**config.mk**
```make
export PLATFORM = ihp-sg13g2
export DESIGN_NAME = samplerregs_bank
export DESIGN_NICKNAME = d
export VERILOG_FILES = /design/src/rtl/sync_pkg.sv /design/src/rtl/samplerregs_cell.sv /design/src/rtl/samplerregs_bank.sv
export SDC_FILE = /design/constraint.sdc
export NUM_CORES = 1
export LEC_CHECK = 0
export BUFFER_PORTS_ARGS = -buffer_cell sg13g2_buf_4
export CORE_MARGIN = 35
export CORE_UTILIZATION = 45
export DETAILED_ROUTE_END_ITERATION = 10
export GPL_TIMING_DRIVEN = 0
export PLACE_DENSITY = 0.76
export SYNTH_ARGS = -nofsm -noshare
export SYNTH_HDL_FRONTEND = slang
export SYNTH_SLANG_ARGS = --single-unit
```
**constraint.sdc**
```tcl
create_clock -name clk -period 0.8 [get_ports clk]
set_input_delay 0.04 -clock clk [delete_from_list [all_inputs] [get_ports clk]]
set_output_delay 0.04 -clock clk [all_outputs]
set_load 0.05 [all_outputs]
```
**src/rtl/sync_pkg.sv**
```systemverilog
// sync_pkg: shared address map and default widths for the synchroniser sampler.
// Revision 1.0
`default_nettype none

package sync_pkg;

  localparam int SYNC_DATA_W   = 16;
  localparam int SYNC_ADDR_W   = 8;
  localparam int SAMPLER_NREGS = 2;

  // Sampler configuration register map (offsets from the bank base address)
  localparam logic [SYNC_ADDR_W-1:0] NUMSAMPLESREG   = 8'h00;
  localparam logic [SYNC_ADDR_W-1:0] SUBVALUEREG     = 8'h01;
  localparam logic [SYNC_ADDR_W-1:0] SAMPLERCTRLREG  = 8'h02;
  localparam logic [SYNC_ADDR_W-1:0] SAMPLERTHRSHREG = 8'h03;

  // Register index width, never narrower than one bit.
  function automatic int sampler_idx_w(input int n);
    return (n > 1) ? $clog2(n) : 1;
  endfunction

endpackage

`default_nettype wire

```
**src/rtl/samplerregs_cell.sv**
```systemverilog
// samplerregs_cell: one shadow/active register pair; shadow storage only with SAMPLERREGS_SHADOW_EN.
// Revision 1.0
`default_nettype none

module samplerregs_cell #(
  parameter int                DATA_W  = 16,
  parameter logic [DATA_W-1:0] RST_VAL = '0
) (
  input  logic              clk,
  input  logic              rst_n,
  input  logic              i_we,
  input  logic              i_xfer,
  input  logic [DATA_W-1:0] i_wdata,
  output logic [DATA_W-1:0] o_shadow,
  output logic [DATA_W-1:0] o_active
);

  logic [DATA_W-1:0] active_d, active_q;

`ifdef SAMPLERREGS_SHADOW_EN
  logic [DATA_W-1:0] shadow_d, shadow_q;

  always_comb begin
    shadow_d = shadow_q;
    if (i_we) shadow_d = i_wdata;
  end

  always_ff @(posedge clk or negedge rst_n) begin
    if (!rst_n) shadow_q <= RST_VAL;
    else        shadow_q <= shadow_d;
  end

  assign o_shadow = shadow_q;
`else
  // Without a shadow the "shadow" view is the active register itself.
  assign o_shadow = active_q;
`endif

  // A write takes priority; it only reaches here directly when there is no shadow.
  always_comb begin
    active_d = active_q;
    if (i_xfer) active_d = o_shadow;
`ifndef SAMPLERREGS_SHADOW_EN
    if (i_we)   active_d = i_wdata;
`endif
  end

  always_ff @(posedge clk or negedge rst_n) begin
    if (!rst_n) active_q <= RST_VAL;
    else        active_q <= active_d;
  end

  assign o_active = active_q;

endmodule

`default_nettype wire

```
**src/rtl/samplerregs_bank.sv**
```systemverilog
// samplerregs_bank: NUM_REGS-wide sampler config bank; SAMPLERREGS_SHADOW_EN selects double buffering.
// Revision 1.0
`default_nettype none

module samplerregs_bank
  import sync_pkg::*;
#(
  parameter int                           NUM_REGS  = SAMPLER_NREGS,
  parameter int                           DATA_W    = SYNC_DATA_W,
  parameter int                           ADDR_W    = SYNC_ADDR_W,
  parameter int                           BASE_ADDR = 0,
  parameter logic [NUM_REGS*DATA_W-1:0]   RST_VAL   = '0
) (
  input  logic                         clk,
  input  logic                         rst_n,
  input  logic                         cfg_we,
  input  logic [ADDR_W-1:0]            cfg_addr,
  input  logic [DATA_W-1:0]            cfg_data_in,
  output logic [DATA_W-1:0]            cfg_data_out,
  output logic                         cfg_hit,
  input  logic                         sync_strobe,
  output logic [NUM_REGS*DATA_W-1:0]   reg_data_out,
  output logic                         upd_pending,
  output logic                         upd_pulse
);

  localparam int                IDX_W = sampler_idx_w(NUM_REGS);
  localparam logic [ADDR_W:0]   C_LO  = (ADDR_W+1)'(BASE_ADDR);
  localparam logic [ADDR_W-1:0] C_NUM = ADDR_W'(NUM_REGS);

  logic [ADDR_W:0]   diff;
  logic              hit;
  logic [IDX_W-1:0]  idx;
  logic [NUM_REGS-1:0] wr_en;
  logic              xfer;
  logic [DATA_W-1:0] shadow_w [NUM_REGS];

  logic [DATA_W-1:0] cfg_data_out_d, cfg_data_out_q;
  logic              cfg_hit_d, cfg_hit_q;
  logic              upd_pulse_d, upd_pulse_q;

  // The borrow out of the subtraction flags addresses below the base.
  always_comb begin
    diff = {1'b0, cfg_addr} - C_LO;
    hit  = !diff[ADDR_W] && (diff[ADDR_W-1:0] < C_NUM);
    idx  = diff[IDX_W-1:0];
  end

  always_comb begin
    wr_en          = '0;
    cfg_data_out_d = '0;
    for (int i = 0; i < NUM_REGS; i++) begin
      if (hit && (idx == IDX_W'(i))) begin
        wr_en[i]       = cfg_we;
        cfg_data_out_d = shadow_w[i];
      end
    end
    cfg_hit_d = hit;
  end

  generate
    for (genvar gi = 0; gi < NUM_REGS; gi++) begin : g_cell
      samplerregs_cell #(
        .DATA_W  (DATA_W),
        .RST_VAL (RST_VAL[gi*DATA_W +: DATA_W])
      ) u_cell (
        .clk      (clk),
        .rst_n    (rst_n),
        .i_we     (wr_en[gi]),
        .i_xfer   (xfer),
        .i_wdata  (cfg_data_in),
        .o_shadow (shadow_w[gi]),
        .o_active (reg_data_out[gi*DATA_W +: DATA_W])
      );
    end
  endgenerate

`ifdef SAMPLERREGS_SHADOW_EN
  logic upd_pending_d, upd_pending_q;

  // A write landing alongside a transfer keeps the flag set for the next strobe.
  always_comb begin
    xfer          = sync_strobe && upd_pending_q;
    upd_pulse_d   = xfer;
    upd_pending_d = upd_pending_q;
    if (xfer)   upd_pending_d = 1'b0;
    if (|wr_en) upd_pending_d = 1'b1;
  end

  always_ff @(posedge clk or negedge rst_n) begin
    if (!rst_n) upd_pending_q <= 1'b0;
    else        upd_pending_q <= upd_pending_d;
  end

  assign upd_pending = upd_pending_q;
`else
  // Actives reload from themselves on a strobe, so the strobe is functionally ignored.
  always_comb begin
    xfer        = sync_strobe;
    upd_pulse_d = |wr_en;
  end

  assign upd_pending = 1'b0;
`endif

  always_ff @(posedge clk or negedge rst_n) begin
    if (!rst_n) begin
      cfg_data_out_q <= '0;
      cfg_hit_q      <= 1'b0;
      upd_pulse_q    <= 1'b0;
    end else begin
      cfg_data_out_q <= cfg_data_out_d;
      cfg_hit_q      <= cfg_hit_d;
      upd_pulse_q    <= upd_pulse_d;
    end
  end

  assign cfg_data_out = cfg_data_out_q;
  assign cfg_hit      = cfg_hit_q;
  assign upd_pulse    = upd_pulse_q;

endmodule

`default_nettype wire

```
==> reports/qor_table.md, run 1 <==
| Result | Reported | Unit |
|:---|:---|:---|
| Half-perimeter wire length after detailed placement | 7103 | um |
| CTS H-tree depth | 3 | - |
| Width of the die | 160 | um |
| Slowest stage cell on the critical path | sg13g2_nor4_2 | - |
| Metal3 routed wirelength | 3273 | um |
| Final setup violation count | 0 | - |
| Overflow left after global routing | 0 | - |
| Final hold violation count | 0 | - |
| Num CTS Buffers | 9 | - |
| Max VDD drop | 0.008519 | V |
| Netlist area before placement | 0.003645 | mm2 |
| Max Clock Freq | 1.294 | GHz |
| Via density | 5.227 | - |
| Startpoint of the worst-slack reg-to-reg timing path | g_cell[1].u_cell.o_active[5]$_DFFE_PN0P_ | - |
| Post-Syn Instances | 148 | - |
| CTS tree | built | - |
| Clock input transition at the sequential cells of the worst setup and hold paths | 0.05 | ns |
| Area growth from synthesis to final layout | 46.54 | % |
| Final worst-path cycle share | 96.64 | % |
| Path depth of the worst reg2reg path | 3 | - |
| Starting DRT DRC Count | 58 | - |
| Inserted Diodes | 0 | - |
| Top cells by area in the synthesized netlist | sg13g2_dfrbpq_1 (67%), sg13g2_mux2_1 (16%), sg13g2_and2_1 (4.2%), sg13g2_a21oi_1 (4.0%), sg13g2_nor2_1 (3.2%) | - |
| Max Buffers Root-to-Sink | 2 | - |
| Rel. slew slack | 91.22 | % |
| Sum of buffers and inverters on the critical path | 4 | - |
| Post-route clock skew | 0.004110 | ns |
| Insertion delay to the later sink of the worst-skew pair | 0.23 | ns |
| Kind of critical path | input pin to flip-flop | - |
| Number of instances on the worst hold path | 5 | - |
| Routed via count | 1427 | - |
| Metal2 Routed Length | 5527 | um |
| Worst reg2reg path endpoint | cfg_data_out[5]$_DFF_PN0_ | - |
| Number of max-fanout violations in the final report | 0 | - |
| Crit. End Element | flip-flop | - |
| Number of tapcells | 0 | - |
| Number of nets with antenna violations after routing | 0 | - |
| Crit path required time | 0.91 | ns |
| Most frequently used flop master after synthesis | sg13g2_dfrbpq_1 | - |
| Global-route wire length before repair | 12510 | um |
| Initial standard-cell utilization of the core | 46.71 | % |
| Die height | 160 | um |
| Nature of the critical path startpoint | input pin | - |
| Count of input and output buffers | 75 | - |
| Final wirelength | 8873 | um |
| Clock tree root buffer cell | sg13g2_buf_4 | - |
| Row count | 23 | - |
| Number of pins exceeding their max-slew limit in the final report | 0 | - |
| Top Family by Delay on Critical Path | buffers and inverters | - |
| Antenna violations before repair | 0 | - |
| DRC violations left | 0 | - |
| Number of global-route vias before repair | 1531 | - |
| Least-Margin Pin Slew | 0.2200 | ns |
| Sequential fraction of the synthesis area | 67.20 | % |
| Setup repair after global routing missed its margin | no | - |
| 1st-pass router iterations | 4 | - |
| Floorplan die area | 0.02560 | mm2 |
| Share of layout cells above drive strength 1 | 36.26 | % |
| Post-synth top area cell | sg13g2_dfrbpq_1 | - |
| Largest net degree at the start of global routing | 9 | - |
| Setup ws final | 0.02690 | ns |
| Crit path top cell by count | sg13g2_buf_4 | - |
| Syn Nets | 176 | - |
| Status | completed | - |
| Syn_area_per_cell | 24.63 | um2 |
| Critical path, cell by cell | buf_4, nor4_2, nand4_1, buf_4, buf_8, buf_4, mux2_1 | - |
| Leading cell type in the layout, fill and taps excluded | sg13g2_buf_4 | - |
| Arrival @ worst endpoint | 0.88 | ns |
| Fraction of post-synthesis cell area in the top cell type by area | 67.20 | % |
| YS warnings | 1 | - |
| Leakage component of the power | 200.0 | nW |
| Final layout net count | 297 | - |
| Crit Path Max Fanout | 8 | - |
| GRT Overall Usage | 4.604 | % |
| Final core area utilization | 68.45 | % |
| Core region area | 0.007804 | mm2 |
| CTS Sinks | 50 | - |
| Flip-flop and latch count after synthesis | 50 | - |
| Power per standard cell area | 928.4 | mW/mm2 |
| Average wire length per cell after detail routing | 32.50 | um |
| Worst setup path end | g_cell[1].u_cell.o_active[9]$_DFFE_PN0P_ | - |
| Count of max-cap constraint violations | 0 | - |
| Critical path depth in cells | 7 | - |
| Most frequent cells in the layout | sg13g2_buf_4 (89), sg13g2_dfrbpq_1 (50), sg13g2_mux2_1 (32) | - |
| Class of the tightest hold or removal check | input pin to flip-flop | - |
| Flop-to-flop setup slack | 0.26 | ns |
| Boundary pin count | 79 | - |
| Worst slack, placed | -0.5664 | ns |
| RD Place Congestion | 0.5268 | - |
| Final critical-path required period | 0.7731 | ns |
| Critical path startpoint | cfg_addr[6] | - |
| Slowest Stage Delay on Critical Path | 0.20 | ns |
| Unique masters post-synth | 15 | - |
| Metal4 routed WL | 72 | um |
[cell usage after synthesis, types with 2 or more instances]
cell,count
sg13g2_inv_1,2
sg13g2_nor2_1,16
sg13g2_mux2_1,32
sg13g2_buf_1,3
sg13g2_and2_1,17
sg13g2_buf_8,2
sg13g2_dfrbpq_1,50
sg13g2_nand4_1,2
sg13g2_buf_4,3
sg13g2_a21oi_1,16
[layer usage]
metal | vias to the layer above | share of wire [%] | track usage (%)
Metal3 | 15 | 37 | 6.155
Metal5 | - | 0 | 0
Metal4 | 0 | 0.81 | 0
Metal1 | 788 | - | -
Metal2 | 624 | 62 | 12.99
[state kept, by name (all words and copies together) (netlist names)]
name	cells
cfg_data_out	16
cfg_hit	1
g_cell.u_cell.o_active	32
upd_pulse	1
[timing repair]
action                                 in CTS  in global routing
setup buffers                               2                  1
setup endpoints to repair                  27                  8
endpoints found under the hold margin      22                  4
hold buffers                               15                  2
pin swaps                                   2                  1
resized for setup                           9                  1
[power by group]
group | total [W] | switching, W | internal [W]
registers | 0.00351 | 0.0000381 | 0.00347
clock network | 0.000960 | 0.000523 | 0.000437
logic | 0.000492 | 0.000257 | 0.000235
total | 0.00496 | 0.000817 | 0.00414
[tightest hold or removal path, delay by kind of cell]
family | cells | cell delay, ns
buffers and inverters | 2 | 0.16
and+or+nand+nor | 3 | 0.12
[layout make-up]
type	instances	area (um2)
multi-input cells	86	1067
flip-flops and latches	50	2449
clock inverters	6	32.66
clock buffers	9	130.6
tie cells	1	7.258
repair buffers	110	1517
fillers	357	2462
plain buffers	9	121.6
inverters	2	16.33
[through the flow]
stage,power (W),cells,instance area [um2],hold WS [ns],setup TNS (ns)
floorplan,0.003749,148,3645,0.1265,0
global placement,0.003973,223,4734,0.2030,-3.947
detailed placement,0.003994,238,4843,0.2031,-12.72
CTS,0.004979,270,5300,0.0001372,0
global route,0.005097,273,5342,0.1034,0
finish,0.004959,273,5342,0.1134,0
[logic make-up after synthesis]
| group | after synthesis | share of synthesized area [%] |
|---|---|---|
| compound gates | 16 | 3.982 |
| buf+inv | 11 | 3.634 |
| simple gates | 38 | 9.059 |
| flops | 50 | 67.20 |
| other cells | 1 | 0.1991 |
| mux | 32 | 15.93 |
[worst min-delay path by stage]
stage              startpoint                                  endpoint  slack, ns
6_report          cfg_addr[2]                 cfg_data_out[6]$_DFF_PN0_       0.11
3_3_place_gp           cfg_we                       upd_pulse$_DFF_PN0_       0.20
3_5_place_dp           cfg_we                       upd_pulse$_DFF_PN0_       0.20
2_1_floorplan          cfg_we                       upd_pulse$_DFF_PN0_       0.13
4_1_cts        cfg_data_in[2]  g_cell[1].u_cell.o_active[2]$_DFFE_PN0P_     0.0001
5_1_grt           cfg_addr[2]                 cfg_data_out[6]$_DFF_PN0_       0.10
Note: power is estimated with default switching activity, not from simulation.
==> run 2: changes to the inputs <==
--- a/config.mk
+++ b/config.mk
@@ -8,6 +8,7 @@
 export BUFFER_PORTS_ARGS = -buffer_cell sg13g2_buf_4
 export CORE_MARGIN = 35
 export CORE_UTILIZATION = 45
+export CTS_CLUSTER_SIZE = 8
 export DETAILED_ROUTE_END_ITERATION = 10
 export GPL_TIMING_DRIVEN = 0
 export PLACE_DENSITY = 0.76
==> constraint.sdc (replaced) <==
create_clock -name clk -period 0.8 [get_ports clk]
set_input_delay 0.16 -clock clk [delete_from_list [all_inputs] [get_ports clk]]
set_output_delay 0.16 -clock clk [all_outputs]
set_load 0.05 [all_outputs]
==> reports/qor_table.md, run 2 (synthesis gave the netlist of run 1 again) <==
| Result | Reported | Unit | Delta |
|:---|:---|:---|:---|
| Crit Path Max Fanout | 8 | - | unchanged |
| Arrival @ worst endpoint | 0.95 | ns | +0.07 ns |
| Number of flip-flops under the largest register name | 32 | - | unchanged |
| Post-detailed-placement cell area | 0.004893 | mm2 | +1.0% |
| Row count | 23 | - | unchanged |
| Initial standard-cell utilization of the core | 46.71 | % | unchanged |
| Max Buffers Root-to-Sink | 2 | - | unchanged |
| Final setup violation count | 28 | - | +28 |
| Routed via count | 1390 | - | -2.6% |
| Slowest stage cell on the critical path | sg13g2_nor4_2 | - |  |
| Starting DRT DRC Count | 52 | - | -10% |
| Leakage component of the power | 206.2 | nW | +3.1% |
| CTS Sinks | 50 | - | unchanged |
| Startpoint of the worst-slack reg-to-reg timing path | g_cell[1].u_cell.o_active[10]$_DFFE_PN0P_ | - |  |
| Violations in the final reports | setup timing | - |  |
| Rel. slew slack | 90.94 | % | -0.28 points |
| Worst reg2reg path endpoint | cfg_data_out[10]$_DFF_PN0_ | - |  |
| Core region area | 0.007804 | mm2 | unchanged |
| Nature of the critical path startpoint | input pin | - |  |
| GRT Overall Usage | 4.774 | % | +0.17 points |
| Final layout net count | 284 | - | -4.4% |
| Power per standard cell area | 933.3 | mW/mm2 | +0.53% |
| Count of max-cap constraint violations | 0 | - | unchanged |
| Sum of buffers and inverters on the critical path | 4 | - | unchanged |
| DRC violations left | 0 | - | unchanged |
| Worst slack, placed | -0.6629 | ns | -0.09648 ns |
| Metal3 track utilization from global routing | 6.788 | % | +0.63 points |
| Crit. End Element | flip-flop | - |  |
| CTS H-tree depth | 3 | - | unchanged |
| Status | complete, but fails checks | - |  |
| Boundary pin count | 79 | - | unchanged |
| Count of input and output buffers | 75 | - | unchanged |
| Clock input transition at the sequential cells of the worst setup and hold paths | 0.05 | ns | about the same |
| Largest net degree at the start of global routing | 9 | - | unchanged |
| Number of max-fanout violations in the final report | 0 | - | unchanged |
| Least-Margin Pin Slew | 0.2271 | ns | +0.007006 ns |
| Inserted Diodes | 0 | - | unchanged |
| 1st-pass router iterations | 4 | - | unchanged |
| GR Layer Usage Metal4 | 0 | % | unchanged |
| Setup repair after global routing missed its margin | yes | - |  |
| Number of global-route vias before repair | 1528 | - | -0.20% |
| Number of instances on the worst hold path | 2 | - | -3 |
| Final wirelength | 8929 | um | +0.63% |
| Num CTS Buffers | 9 | - | unchanged |
| Crit path required time | 0.91 | ns | about the same |
| Kind of critical path | input pin to flip-flop | - |  |
| Top Family by Delay on Critical Path | buffers and inverters | - |  |
| Die height | 160 | um | unchanged |
| Post-CTS Hold Fix Bufs | 0 | - | -15 |
| Global-route wire length before repair | 12860 | um | +2.8% |
| Max VDD drop | 0.006335 | V | -26% |
| Number of pins exceeding their max-slew limit in the final report | 0 | - | unchanged |
| Post-route clock skew | 0.002237 | ns | -0.001873 ns |
| Area growth from synthesis to final layout | 44.60 | % |  |
| Post-route cell area | 0.005271 | mm2 | -1.3% |
| Crit path top cell by count | sg13g2_buf_16 | - |  |
| Path depth of the worst reg2reg path | 3 | - | unchanged |
| RD Place Congestion | 0.5301 | - | +0.63% |
| Setup ws final | -0.04085 | ns | -0.06775 ns |
| Worst hold start | cfg_we | - |  |
| Critical path, cell by cell | buf_8, nor4_2, nand4_1, buf_4, buf_16, buf_16, mux2_1 | - |  |
| Most frequent cells in the layout | sg13g2_buf_4 (88), sg13g2_dfrbpq_1 (50), sg13g2_mux2_1 (32) | - |  |
| Share of layout cells above drive strength 1 | 40.00 | % | +3.7 points |
| Max Clock Freq | 1.189 | GHz | -8.1% |
| Slowest Stage Delay on Critical Path | 0.19 | ns | about the same |
| Via density | 5.346 | - | +2.3% |
| Half-perimeter wire length after detailed placement | 7364 | um | +3.7% |
| Leading cell type in the layout, fill and taps excluded | sg13g2_buf_4 | - |  |
| Flop-to-flop setup slack | 0.26 | ns | about the same |
| Layer carrying the most global-route usage | Metal2 | - |  |
| CTS tree | built | - |  |
| Clock tree root buffer cell | sg13g2_buf_4 | - |  |
| Class of the tightest hold or removal check | input pin to flip-flop | - |  |
| Average wire length per cell after detail routing | 34.34 | um | +5.7% |
| Insertion delay to the later sink of the worst-skew pair | 0.23 | ns | about the same |
| Number of tapcells | 0 | - | unchanged |
| Floorplan die area | 0.02560 | mm2 | unchanged |
| Endpoint of the worst hold path | upd_pulse$_DFF_PN0_ | - |  |
| Final critical-path required period | 0.8408 | ns | +0.06775 ns |
| Number of nets with antenna violations after routing | 0 | - | unchanged |
| Final worst-path cycle share | 105.1 | % | +8.5 points |
| Metal2 usage in global routing | 12.95 | % | -0.034 points |
| Overflow left after global routing | 0 | - | unchanged |
| Final hold violation count | 0 | - | unchanged |
| Antenna violations before repair | 0 | - | unchanged |
| Width of the die | 160 | um | unchanged |
run 2: changes by cell type in the layout (fill, tap and decap cells not counted):
cell / previous run / this run
sg13g2_buf_1: 16 / 15
sg13g2_buf_16: 0 / 4
sg13g2_buf_4: 89 / 88
sg13g2_buf_8: 2 / 4
sg13g2_dlygate4sd3_1: 17 / 0
run 2: worst max path at each step:
| stage | startpoint | depth (start not counted) | slack (ns) | to |
|---|---|---|---|---|
| global placement | cfg_addr[6] | 5 | -0.26 | cfg_data_out[7]$_DFF_PN0_ |
| detailed placement | cfg_addr[0] | 8 | -0.66 | g_cell[0].u_cell.o_active[12]$_DFFE_PN0P_ |
| floorplan | cfg_addr[6] | 5 | -0.1 | g_cell[0].u_cell.o_active[10]$_DFFE_PN0P_ |
| finish | cfg_addr[6] | 7 | -0.04 | g_cell[0].u_cell.o_active[9]$_DFFE_PN0P_ |
| CTS | cfg_addr[1] | 7 | -0.02 | g_cell[0].u_cell.o_active[13]$_DFFE_PN0P_ |
| global route | cfg_addr[6] | 7 | -0.05 | g_cell[0].u_cell.o_active[9]$_DFFE_PN0P_ |
run 2: worst reg2reg max path: stages, from the launching register on:
cell             delay [ns]
sg13g2_dfrbpq_1        0.21
sg13g2_and2_1          0.10
sg13g2_a21oi_1         0.03
sg13g2_nor2_1          0.08
run 2: through the flow:
| step | util (%) | instances | power [W] | setup TNS, ns | hold slack, ns |
|---|---|---|---|---|---|
| final | 67.54 | 260 | 0.004919 | -0.7086 | 0.08738 |
| after global routing | 67.54 | 260 | 0.005070 | -0.8233 | 0.06954 |
| after CTS | 66.80 | 259 | 0.004944 | -0.1376 | 0.08023 |
| after detailed placement | 62.71 | 238 | 0.003998 | -17.29 | 0.3172 |
| after global placement | 61.31 | 223 | 0.003974 | -9.011 | 0.3161 |
| after floorplan | - | 148 | 0.003750 | -2.399 | 0.2465 |
run 2: area by class of cell:
type	count	area, um2
tie	1	7.258
multi-input combinational	86	1067
timing repair buffer	97	1403
clock buffer	9	130.6
buffer	9	165.1
sequential	50	2449
clock inverter	6	32.66
inverter	2	16.33
fill	355	2533
run 2: per-layer routing:
metal	part of all wire (%)	wire length, um	up-vias
Metal2	60	5325	621
Metal3	39	3480	10
Metal1	-	-	759
Metal5	0	0	-
Metal4	1.4	123	0
run 2: where the power goes:
group	switching, W	total, W	internal (W)
registers	0.0000395	0.00351	0.00347
logic	0.000248	0.000452	0.000203
clock network	0.000521	0.000958	0.000437
run 2: what timing repair did:
item                                   CTS  global route
setup buffers                            6             1
pin swaps                                4             3
resized for setup                       18             6
setup endpoints to repair               32            40
endpoints found under the hold margin    0             0
==> run 3: changes to the inputs <==
--- a/config.mk
+++ b/config.mk
@@ -5,9 +5,11 @@
 export SDC_FILE = /design/constraint.sdc
 export NUM_CORES = 1
 export LEC_CHECK = 0
+export ABC_AREA = 1
 export BUFFER_PORTS_ARGS = -buffer_cell sg13g2_buf_4
+export CORE_ASPECT_RATIO = 0.6
 export CORE_MARGIN = 35
-export CORE_UTILIZATION = 45
+export CORE_UTILIZATION = 46
 export CTS_CLUSTER_SIZE = 8
 export DETAILED_ROUTE_END_ITERATION = 10
 export GPL_TIMING_DRIVEN = 0
==> reports/qor_table.md, run 3 <==
| Result | Reported | Unit | Delta |
|:---|:---|:---|:---|
| Starting DRT DRC Count | 144 | - | +180% |
| Most frequently used flop master after synthesis | sg13g2_dfrbpq_1 | - |  |
| Final hold violation count | 0 | - | unchanged |
| Final critical-path required period | 0.8313 | ns | -0.009532 ns |
| Overall power of the completed layout | 0.005027 | W | +2.2% |
| Global-route wire length before repair | 16230 | um | +26% |
| Netlist area before placement | 0.004157 | mm2 | +14% |
| Die height | 143.6 | um | -10% |
| Slowest Stage Delay on Critical Path | 0.12 | ns | -0.07 ns |
| Clock input transition at the sequential cells of the worst setup and hold paths | 0.05 | ns | about the same |
| Status | complete, but fails checks | - |  |
| Sequential fraction of the synthesis area | 58.93 | % | -8.3 points |
| Syn_area_per_cell | 18.23 | um2 | -26% |
| Sum of buffers and inverters on the critical path | 5 | - | +1 |
| Share of layout cells above drive strength 1 | 45.98 | % | +6.0 points |
| Class of the tightest hold or removal check | input pin to flip-flop | - |  |
| Crit path required time | 0.92 | ns | about the same |
| Rel. slew slack | 90.29 | % | -0.66 points |
| Core region area | 0.008328 | mm2 | +6.7% |
| Unique masters post-synth | 16 | - | +1 |
| YS warnings | 1 | - | unchanged |
| GRT Overall Usage | 5.513 | % | +0.74 points |
| Routed via count | 2000 | - | +44% |
| Slowest stage cell on the critical path | sg13g2_buf_8 | - |  |
| Num CTS Buffers | 9 | - | unchanged |
| Inserted Diodes | 0 | - | unchanged |
| Number of global-route vias before repair | 2132 | - | +40% |
| Count of max-cap constraint violations | 0 | - | unchanged |
| CTS Sinks | 50 | - | unchanged |
| Post-Syn Instances | 228 | - | +54% |
| Final core area utilization | 72.90 | % | +5.4 points |
| CTS H-tree depth | 3 | - | unchanged |
| Critical path, cell by cell | buf_4, nor2_2, nand2_2, nor2_2, buf_8, nand3_1, buf_8, buf_16, buf_16, nand2_2, nand2_2 | - |  |
| Violations in the final reports | setup timing | - |  |
| Leading cell type in the layout, fill and taps excluded | sg13g2_buf_4 | - |  |
| Crit path top cell by count | sg13g2_nand2_2 | - |  |
| Final worst-path cycle share | 103.9 | % | -1.2 points |
| Crit Path Max Fanout | 8 | - | unchanged |
| DRC violations left | 0 | - | unchanged |
| Kind of critical path | input pin to flip-flop | - |  |
| Metal2 Routed Length | 5501 | um | +3.3% |
| Average wire length per cell after detail routing | 32.95 | um | -4.1% |
| Max VDD drop | 0.01246 | V | +97% |
| Power per standard cell area | 828.0 | mW/mm2 | -11% |
| Via density | 5.747 | - | +7.5% |
| Largest net degree at the start of global routing | 9 | - | unchanged |
| Count of input and output buffers | 74 | - | -1.3% |
| Least-Margin Pin Slew | 0.2436 | ns | +0.01653 ns |
| Number of flip-flops under the largest register name | 32 | - | unchanged |
| Metal3 routed wirelength | 5764 | um | +66% |
| Boundary pin count | 79 | - | unchanged |
| Row count | 18 | - | -22% |
| Top cells by count, synth | sg13g2_dfrbpq_1 (50), sg13g2_nand2_2 (41), sg13g2_nand4_1 (32), sg13g2_nand2_1 (26), sg13g2_nand3_1 (18) | - |  |
| Floorplan die area | 0.02768 | mm2 | +8.1% |
| Insertion delay to the later sink of the worst-skew pair | 0.23 | ns | about the same |
| Dominant cell by count in the synthesized netlist | sg13g2_dfrbpq_1 | - |  |
| Post-CTS Hold Fix Bufs | 0 | - | unchanged |
| Number of nets with antenna violations after routing | 0 | - | unchanged |
| Crit. End Element | flip-flop | - |  |
| Number of tapcells | 0 | - | unchanged |
| Initial standard-cell utilization of the core | 49.91 | % | +3.2 points |
| Metal4 routed WL | 201 | um | +63% |
| Final setup violation count | 19 | - | -32% |
| Clock tree root buffer cell | sg13g2_buf_4 | - |  |
| Setup repair after global routing missed its margin | yes | - |  |
| Flip-flop and latch count after synthesis | 50 | - | unchanged |
| Width of the die | 192.7 | um | +20% |
| Post-synth top area cell | sg13g2_dfrbpq_1 | - |  |
| Max Clock Freq | 1.203 | GHz | +1.1% |
| CTS tree | built | - |  |
| Final wirelength | 11470 | um | +28% |
| Area growth from synthesis to final layout | 46.05 | % |  |
| Leakage component of the power | 204.7 | nW | -0.75% |
| Final layout net count | 372 | - | +31% |
| Max Buffers Root-to-Sink | 2 | - | unchanged |
| Arrival @ worst endpoint | 0.95 | ns | about the same |
| 1st-pass router iterations | 4 | - | unchanged |
| Most frequent cells in the layout | sg13g2_buf_4 (66), sg13g2_dfrbpq_1 (47), sg13g2_nand2_2 (43) | - |  |
| RD Place Congestion | 0.5386 | - | +1.6% |
| Top cells by area in the synthesized netlist | sg13g2_dfrbpq_1 (59%), sg13g2_nand2_2 (11%), sg13g2_nand4_1 (8.4%), sg13g2_nand2_1 (4.5%), sg13g2_nand3_1 (3.9%) | - |  |
| Nature of the critical path startpoint | input pin | - |  |
| Antenna violations before repair | 0 | - | unchanged |
| Syn Nets | 256 | - | +45% |
| Setup ws final | -0.03131 | ns | +0.009533 ns |
| Fraction of post-synthesis cell area in the top cell type by area | 58.93 | % | -8.3 points |
| Number of max-fanout violations in the final report | 0 | - | unchanged |
| Overflow left after global routing | 0 | - | unchanged |
| Post-route clock skew | 0.003403 | ns | +0.001166 ns |
| Half-perimeter wire length after detailed placement | 9346 | um | +27% |
| Number of pins exceeding their max-slew limit in the final report | 0 | - | unchanged |
| Top Family by Delay on Critical Path | buffers and inverters | - |  |
[run 3: logic make-up (layout without fill, tap and decap cells)]
| kind of cell | after synthesis | count (layout) | share of synthesized area, % |
|---|---|---|---|
| buf+inv | 39 | 159 | 8.555 |
| simple gates | 122 | 122 | 28.85 |
| compound gates | 16 | 16 | 3.492 |
| flops | 50 | 50 | 58.93 |
| other cells | 1 | 1 | 0.1746 |
[run 3: tightest hold or removal path, cell delays in order]
cell and delay [ns]:
sg13g2_buf_4 0.06, sg13g2_nand4_1 0.04, sg13g2_nand2_1 0.05
[run 3: path summary, 6_finish.rpt]
kind                                                                from  slack [ns]                                        to  cells past startpoint
worst min-delay path                                      cfg_data_in[0]        0.10  g_cell[1].u_cell.o_active[0]$_DFFE_PN0P_                      3
worst max register to register  g_cell[0].u_cell.o_active[4]$_DFFE_PN0P_        0.24                 cfg_data_out[4]$_DFF_PN0_                      2
worst max-delay path                                         cfg_addr[2]       -0.03  g_cell[1].u_cell.o_active[9]$_DFFE_PN0P_                     11
min in group asynchronous                                          rst_n        0.39  g_cell[1].u_cell.o_active[4]$_DFFE_PN0P_                      3
max in group asynchronous                                          rst_n        0.04                 cfg_data_out[3]$_DFF_PN0_                      4
worst min register to register  g_cell[1].u_cell.o_active[1]$_DFFE_PN0P_        0.31  g_cell[1].u_cell.o_active[1]$_DFFE_PN0P_                      2
[run 3: power by group]
group	internal (W)	total (W)	switching, W
clock network	0.000437	0.000966	0.000529
logic	0.000238	0.000535	0.000298
registers	0.00347	0.00353	0.0000540
total	0.00415	0.00503	0.000881
[run 3: area by class of cell]
cell class / instances / area [um2]
sequential: 50 / 2455
fill: 358 / 2257
timing repair buffer: 105 / 1689
multi-input combinational: 138 / 1352
buffer: 21 / 304.8
clock buffer: 9 / 130.6
inverter: 18 / 99.79
clock inverter: 6 / 32.66
tie: 1 / 7.258
[run 3: repair_timing]
action	in CTS	in global routing
setup buffers	3	3
endpoints found under the hold margin	0	0
gates resized for setup	21	38
setup endpoints to repair	35	58
pin swaps	2	5
[run 3: metrics by stage]
stage	setup WS (ns)	TNS [ns]	cell area, um2	hold slack (ns)	instances
2_1_floorplan	-0.04914	-0.9818	4182	0.2570	228
3_3_place_gp	-0.2320	-7.395	5256	0.2911	302
3_5_place_dp	-0.4597	-20.06	5438	0.2938	327
4_1_cts	0.0008632	0	5726	0.09022	345
5_1_grt	-0.04939	-0.7174	6071	0.08236	348
6_report	-0.03131	-0.2747	6071	0.1029	348
[run 3: metal layers]
metal	part of all wire (%)	vias up	GRT usage, %
Metal2	48	915	12.13
Metal4	1.8	0	0
Metal1	-	1039	-
Metal3	50	46	10.12
Metal5	0	-	0
